## src/rtl/dual_slope_pkg.sv

```systemverilog
// Shared types and default phase lengths for the dual-slope ADC sequencer.
package dual_slope_pkg;

    typedef enum logic [2:0] {
        S_IDLE,
        S_AZ,
        S_GAP1,
        S_INT,
        S_GAP2,
        S_DEINT,
        S_DONE
    } state_t;

    localparam int unsigned AZ_CYCLES_DEF  = 256;
    localparam int unsigned INT_CYCLES_DEF = 4096;
    localparam int unsigned MAX_DEINT_DEF  = 8191;

endpackage

```

## src/rtl/dual_slope_ctrl_cmp_sync.sv

```systemverilog
// Two-flop synchronizer for the asynchronous integrator comparator.
module cmp_sync (
    input  logic clk,
    input  logic rst_n,
    input  logic d,
    output logic q
);

    logic meta;

    always_ff @(posedge clk) begin
        if (!rst_n) begin
            meta <= 1'b0;
            q    <= 1'b0;
        end else begin
            meta <= d;
            q    <= meta;
        end
    end

endmodule

```

## src/rtl/dual_slope_ctrl.sv

```systemverilog
// Dual-slope ADC sequencer: auto-zero, fixed run-up, timed run-down.
// Optional macro DUAL_SLOPE_CMP_SYNC_EN adds a 2-flop comparator synchronizer.
module dual_slope_ctrl
    import dual_slope_pkg::*;
#(
    parameter int unsigned AZ_CYCLES  = AZ_CYCLES_DEF,
    parameter int unsigned INT_CYCLES = INT_CYCLES_DEF,
    parameter int unsigned MAX_DEINT  = MAX_DEINT_DEF
) (
    input  logic        clk_i,
    input  logic        rst_ni,
    input  logic        start_i,
    input  logic        cmp_i,
    output logic        sw_az_o,
    output logic        sw_vin_o,
    output logic        sw_vref_o,
    output logic        cnt_clr_o,
    output logic        cnt_en_o,
    output logic [15:0] result_o,
    output logic        valid_o,
    output logic        busy_o,
    output logic        ovr_o
);

    localparam logic [15:0] AZ_LAST  = 16'(AZ_CYCLES - 1);
    localparam logic [15:0] INT_LAST = 16'(INT_CYCLES - 1);
    localparam logic [15:0] DEINT_MAX = 16'(MAX_DEINT);

    state_t      state, state_nxt;
    logic [15:0] phase_cnt, phase_nxt;
    logic [15:0] deint_cnt, deint_nxt;
    logic [15:0] done_res;
    logic        done_ovr;
    logic        cmp_eff;

`ifdef DUAL_SLOPE_CMP_SYNC_EN
    cmp_sync u_cmp_sync (
        .clk   (clk_i),
        .rst_n (rst_ni),
        .d     (cmp_i),
        .q     (cmp_eff)
    );
`else
    assign cmp_eff = cmp_i;
`endif

    always_comb begin
        state_nxt = state;
        phase_nxt = phase_cnt;
        deint_nxt = deint_cnt;
        done_res  = deint_cnt;
        done_ovr  = 1'b0;
        case (state)
            S_IDLE: begin
                if (start_i) begin
                    state_nxt = S_AZ;
                    phase_nxt = '0;
                end
            end
            S_AZ: begin
                if (phase_cnt == AZ_LAST) begin
                    state_nxt = S_GAP1;
                    phase_nxt = '0;
                end else begin
                    phase_nxt = phase_cnt + 16'd1;
                end
            end
            S_GAP1: state_nxt = S_INT;
            S_INT: begin
                if (phase_cnt == INT_LAST) begin
                    state_nxt = S_GAP2;
                    phase_nxt = '0;
                end else begin
                    phase_nxt = phase_cnt + 16'd1;
                end
            end
            S_GAP2: begin
                state_nxt = S_DEINT;
                deint_nxt = '0;
            end
            S_DEINT: begin
                // Timeout wins over a comparator edge landing in the same cycle.
                if (deint_cnt == DEINT_MAX) begin
                    state_nxt = S_DONE;
                    done_res  = DEINT_MAX;
                    done_ovr  = 1'b1;
                end else if (!cmp_eff) begin
                    state_nxt = S_DONE;
                end else begin
                    deint_nxt = deint_cnt + 16'd1;
                end
            end
            S_DONE:  state_nxt = S_IDLE;
            default: state_nxt = S_IDLE;
        endcase
    end

    // Outputs are decoded from the next state so they align with the state register.
    always_ff @(posedge clk_i) begin
        if (!rst_ni) begin
            state     <= S_IDLE;
            phase_cnt <= '0;
            deint_cnt <= '0;
            sw_az_o   <= 1'b0;
            sw_vin_o  <= 1'b0;
            sw_vref_o <= 1'b0;
            cnt_clr_o <= 1'b0;
            cnt_en_o  <= 1'b0;
            valid_o   <= 1'b0;
            busy_o    <= 1'b0;
            result_o  <= '0;
            ovr_o     <= 1'b0;
        end else begin
            state     <= state_nxt;
            phase_cnt <= phase_nxt;
            deint_cnt <= deint_nxt;
            sw_az_o   <= (state_nxt == S_AZ);
            sw_vin_o  <= (state_nxt == S_INT);
            sw_vref_o <= (state_nxt == S_DEINT);
            cnt_en_o  <= (state_nxt == S_DEINT);
            cnt_clr_o <= (state == S_IDLE) && (state_nxt == S_AZ);
            valid_o   <= (state_nxt == S_DONE);
            busy_o    <= (state_nxt != S_IDLE);
            if (state_nxt == S_DONE) begin
                result_o <= done_res;
                ovr_o    <= done_ovr;
            end
        end
    end

endmodule

```

## config.mk

```make
export PLATFORM = asap7
export DESIGN_NAME = dual_slope_ctrl
export DESIGN_NICKNAME = d
export VERILOG_FILES = /design/src/rtl/dual_slope_pkg.sv /design/src/rtl/dual_slope_ctrl_cmp_sync.sv /design/src/rtl/dual_slope_ctrl.sv
export SDC_FILE = /design/constraint.sdc
export NUM_CORES = 1
export LEC_CHECK = 0
export BUFFER_PORTS_ARGS = -buffer_cell BUFx2_ASAP7_75t_R
export CAP_MARGIN = 20
export CORE_AREA = 2 2 12.6 12.8
export CORNER = TC
export DETAILED_ROUTE_END_ITERATION = 10
export DIE_AREA = 0 0 14.6 14.8
export HOLD_SLACK_MARGIN = 8.0
export MAX_ROUTING_LAYER = M5
export PLACE_DENSITY = 0.68
export SLEW_MARGIN = 40
export SYNTH_ARGS = -nofsm -noshare
export SYNTH_HDL_FRONTEND = slang
export SYNTH_SLANG_ARGS = --single-unit
```

## constraint.sdc

```tcl
# times in ps, capacitances in fF
create_clock -name clk_i -period 620 [get_ports clk_i]
set_input_delay 31 -clock clk_i [delete_from_list [all_inputs] [get_ports clk_i]]
set_output_delay 31 -clock clk_i [all_outputs]
set_load 1 [all_outputs]
```

# --- After elaboration in Yosys (flattened, before gate mapping) ---
# Cells that the tools add are included.
# Widths: inputs -> output; s select.
word_totals:
  reg_bits: 58
  inputBits: 4
  output_inout_bits: 24
  word_cells: 52
op_classes:
  add_sub_neg: 2
  n_eq_ne: 15
  mux: 17
  reduce_logical: 7
ops:
  columns: ["operator", "n"]
  rows:
  - ["$mux 16", 7]
  - ["$pmux 16 s3", 1]
  - ["$add 16x1->16 const B", 2]
  - ["$pmux 16 s2", 1]
  - ["$pmux 3 s6", 1]
  - ["$eq 16x12->1 const B", 1]
  - ["$eq 16x13->1 const B", 1]
  - ["$eq 16x8->1 const B", 1]
  - ["$mux 3", 5]
  - ["$eq 3x3->1 const B", 4]
  - ["$eq 3x2->1 const B", 3]
  - ["$eq 3x1->1 const B", 2]
  - ["$ne 2x2->1 const B", 3]
  - ["$reduce_bool 3->1", 2]
  - ["$logic_not 3->1", 1]
  - ["$reduce_and 3->1", 1]
  - ["$mux 1", 2]
  - ["$reduce_and 2->1", 1]
  - ["$reduce_bool 2->1", 1]
  - ["$logic_and 1x1->1", 1]

# --- Logic depth before layout (Yosys ltp) ---
logic_depth:
  word_depth: 5
  depth_mapped: 8
  ltp_nobuf: 5

# --- Worst setup path after synthesis ---
# Ideal clock, no wire load.
synth_path:
  path_kind: "flip-flop to flip-flop"
  start: "reg deint_cnt[0]"
  end: "reg result_o[0]"
  setup_ps: 20.1
  arrival_time_ps: 274.9
  required_time_ps: 599.9
  setup_slack_ps: 325.0
  stages_incl_launch_ff: 9
  n_path_buf: 3
  synth_period_minus_slack_ps: 295.0
  cell_sequence: "DFFHQNx1 OR3x1 BUFx6f OR2x2 BUFx6f OA31x2 NOR2x2 BUFx3 OA211x2"
synth_via:
  elab_chain_len: 4
  elab_cells_between_ends: 6
  cone_classes: "eq/ne (2); mux (4)"
synth_rtl:
  columns: ["element", "line", "text"]
  rows:
  - ["start, declared", "dual_slope_ctrl.sv:31", "logic [15:0] deint_cnt, deint_nxt;"]
  - ["start signal, assigned", "dual_slope_ctrl.sv:116", "deint_cnt <= deint_nxt;"]
  - ["$eq 16x13->1", "dual_slope_ctrl.sv:83", "if (deint_cnt == DEINT_MAX) begin"]
  - ["$mux 3", "dual_slope_ctrl.sv:83", null]
  - ["$pmux 3 s6", "dual_slope_ctrl.sv:53", "case (state)"]
  - ["$eq 3x3->1", "dual_slope_ctrl.sv:124", "if (state_nxt == S_DONE) begin"]
  - ["end signal, assigned", "dual_slope_ctrl.sv:125", "result_o <= done_res;"]
  - ["end, declared", "dual_slope_ctrl.sv:19", "output logic [15:0] result_o,"]
# Several ways; a longest one is shown, not always the timed one.
# A chain may end at the register's enable or synchronous reset.

# --- Final worst setup path ---
layout_path:
  start: "reg state[1]"
  end: "reg result_o[15]"
layout_via:
  elab_chain_len: 4
  elab_cells_between_ends: 14
  cone_classes: "eq/ne (6); mux (7); reduce/logical (1)"
layout_rtl:
  columns: ["element", "line", "text"]
  rows:
  - ["start, declared", "dual_slope_ctrl.sv:29", "state_t state, state_nxt;"]
  - ["start signal, assigned", "dual_slope_ctrl.sv:114", "state <= state_nxt;"]
  - ["$mux 3", "dual_slope_ctrl.sv:87", "end else if (!cmp_eff) begin"]
  - ["$mux 3", "dual_slope_ctrl.sv:83", null]
  - ["$pmux 3 s6", "dual_slope_ctrl.sv:53", null]
  - ["$eq 3x3->1", "dual_slope_ctrl.sv:124", null]
# Several ways; a longest one is shown, not always the timed one.

==> impl_metrics.env <==
export IMPL_synth_seq_cells=58
export IMPL_slowest_stage="OR3x1"
export IMPL_start_util_pct=39.1
export IMPL_syn_area_per_cell_um2=0.125
export IMPL_grt_max_degree=45
export IMPL_cts_tree="built"
export IMPL_ys_types=27
export IMPL_die_x_um=14.6
export IMPL_grt_ovfl_total=0
export IMPL_m4WireLength_um=59
export IMPL_dp_cells=432
export IMPL_area_delta_synth_final_pct=9.46
export IMPL_maxCapViolCount=0
export IMPL_dp_hpwl_um=574
export IMPL_cts_root_buf="BUFx2"
export IMPL_crit_path_start_kind="flop"
export IMPL_place_port_buffers=27
export IMPL_synth_area_um2=43.3
export IMPL_syn_instance_count=346
export IMPL_synth_adder_area_share_pct=0
export IMPL_ios=28
export IMPL_timing_rr_start="state[1]$_SDFF_PN0_"
export IMPL_m2Wirelength_um=332
export IMPL_vias=3019
export IMPL_clk_pin_slew_worst_paths_ps=34
export IMPL_slew_viol_final=0
export IMPL_wl_per_cell_um=1.79
export IMPL_drc=0
export IMPL_die_area_um2=216
export IMPL_worstPathArrival_ps=399
export IMPL_hold_end="ovr_o$_SDFFE_PN0P_"
export IMPL_yosysSeqAreaShare_pct=39.0
export IMPL_synthSimpleGateAreaFrac_pct=28.6
export IMPL_drt_iter0_markers=69
export IMPL_final_cell_mix="DFFHQNx1, INVx1, OR3x1, BUFx2, OA211x2"
export IMPL_clock_sinks=58
export IMPL_max_stage_delay_ps=85
export IMPL_whs_path_depth=4
export IMPL_synth_comb_area_leader="simple AND/OR/NAND/NOR gates"
export IMPL_cts_setup_buffers=0
export IMPL_die_h_um=14.8
export IMPL_grt_pass1_vias=2805
export IMPL_grt_total_usage_pct=6.09
export IMPL_synth_warnings=1
export IMPL_drt_pass1_iter_count=2
export IMPL_avgViaCountPerCell=6.74
export IMPL_final_common_cell="DFFHQNx1"
export IMPL_power_density_nw_per_um2=4170
export IMPL_clkLatencyLatePin_ps=63
export IMPL_total_power_uw=198
export IMPL_instances_no_fill=448
export IMPL_crit_chain="INVx1 > OR3x1 > NOR2x2 > OA211x2"
export IMPL_grt_setup_unrepaired="false"
export IMPL_fin_worst_skew_ps=7.17
export IMPL_synth_compound_area_share_pct=23.0
export IMPL_routed_wl_um=801
export IMPL_hold_start="cmp_i"
export IMPL_ant_nets=0
export IMPL_reg2reg_to="result_o[15]$_SDFFE_PN0P_"
export IMPL_worstPathRequired_ps=676
export IMPL_synth_xor_xnor_area_share_pct=0
export IMPL_place_congestion=0.628
export IMPL_num_rows=39
export IMPL_worst_pin_slew_ps=155
export IMPL_status="finished clean"
export IMPL_worst_r2r_setup_slack_ps=277
export IMPL_postCtsResizedCells=0
export IMPL_h_tree_depth=3
export IMPL_cp_max_fo=20
export IMPL_timing_final_crit_share_pct=55.4
export IMPL_synth_nets=350
export IMPL_path_class="flop to flop"
export IMPL_dr_wl_m3_um=390
export IMPL_fin_crit_ps=343
export IMPL_fmax_ghz=2.91
export IMPL_layout_drive_gt1_share_pct=30.3
export IMPL_rr_worst_depth=4
export IMPL_worst_slew_margin_rel_pct=51.7
export IMPL_core_area_um2=111
export IMPL_grt_pass1_wl_um=1320
export IMPL_setup_viol=0
export IMPL_final_setup_tns_ps=0
export IMPL_crit_path_end_kind="flop"
export IMPL_vdd_ir_drop_max_mv=1.36
export IMPL_hold_violations=0
export IMPL_clockBufferDepth=2
export IMPL_p_leak_nw=43.1
export IMPL_cts_buffers=9
export IMPL_n_antenna_cell=0
export IMPL_hp_class="primary input to flop"
export IMPL_final_nets=370
[layout make-up]
class,instances,area [um2]
tap,78,2.27
clock inverter,3,0.248
sequential,58,16.9
inverter,55,2.41
fill,557,63.5
multi-input combinational,214,22.4
clock buffer,12,1.18
timing repair buffer,28,2.04
[power by group]
group / total, mW / internal (mW) / switching, mW
sequential: 0.112 / 0.111 / 0.00101
clock: 0.0761 / 0.0331 / 0.0429
combinational: 0.0101 / 0.00318 / 0.00685
total: 0.198 / 0.147 / 0.0508
[logic make-up after synthesis]
kind of cell	Yosys count
simple gates	132
compound gates	82
buf+inv	74
flops	58
[critical path, delay by kind of cell (launching register included)]
family                 cells  cell delay (ps)
AOI/OAI and AO/OA          1               51
buffers and inverters      1               42
DFF                        1               81
and+or+nand+nor            2              152
[state kept, by name, indices dropped and copies added (netlist names)]
signal and count:
sw_vin_o 1, deint_cnt 16, state 3, sw_az_o 1
busy_o 1, ovr_o 1, cnt_en_o 1, phase_cnt 16
result_o 16, valid_o 1, cnt_clr_o 1
[layer usage]
metal	global-route usage [%]	vias to the layer above	share of wire (%)
M7	-	-	0
M6	-	0	0
M5	1.55	0	2.2
M4	1.70	26	7.4
M3	9.16	131	49
M2	10.4	1609	41
M1	-	1253	-
[Yosys cell counts]
cell type / n / share of area [%]
AND2x2: 11 / 2.2
AND3x1: 19 / 3.8
AND4x1: 10 / 2.4
AND5x1: 5 / 1.3
AO21x1: 11 / 2.2
AO31x2: 4 / 2.2
AOI211x1: 3 / 1.2
AOI21x1: 10 / 2.7
BUFx2: 13 / 2.2
BUFx3: 3 / 0.61
BUFx6f: 3 / 1.0
DFFHQNx1: 58 / 39
INVx1: 55 / 5.6
NAND2x1: 4 / 0.81
NOR2x1: 18 / 3.6
NOR2x2: 1 / 0.34
NOR3x1: 3 / 1.1
OA211x2: 23 / 6.2
OA21x2: 20 / 4.7
OA31x2: 3 / 1.5
OAI21x1: 6 / 1.6
OAI22x1: 2 / 0.67
OR2x2: 6 / 1.2
OR3x1: 39 / 7.9
OR4x1: 13 / 3.1
OR4x2: 1 / 0.27
OR5x1: 2 / 0.54
[how the worst max path moves through the flow]
stage | endpoint | depth (start not counted) | from
floorplan | result_o[0]$_SDFFE_PN0P_ | 8 | deint_cnt[0]$_SDFFE_PN0P_
global placement | result_o[15]$_SDFFE_PN0P_ | 4 | state[1]$_SDFF_PN0_
detailed placement | result_o[13]$_SDFFE_PN0P_ | 4 | state[1]$_SDFF_PN0_
CTS | result_o[13]$_SDFFE_PN0P_ | 4 | state[1]$_SDFF_PN0_
global route | result_o[15]$_SDFFE_PN0P_ | 4 | state[1]$_SDFF_PN0_
finish | result_o[15]$_SDFFE_PN0P_ | 4 | state[1]$_SDFF_PN0_
[timing repair]
action,in CTS,in global routing
hold endpoints to repair,1,0
hold buffers,1,0
endpoints found under the setup margin,0,0
[per-stage QoR]
stage / setup WS, ps / utilization (%) / hold slack (ps) / cell area, um2
4_1_cts: 280 / 42.8 / 10.8 / 47.4
6_report: 277 / 42.8 / 13.1 / 47.4
5_1_grt: 263 / 42.8 / 9.35 / 47.4
3_5_place_dp: 290 / 41.4 / 64.1 / 45.9
3_3_place_gp: 299 / 41.4 / 63.7 / 45.9
2_1_floorplan: 325 / - / 40.1 / 43.3
Power figures use the tool's default switching activity.
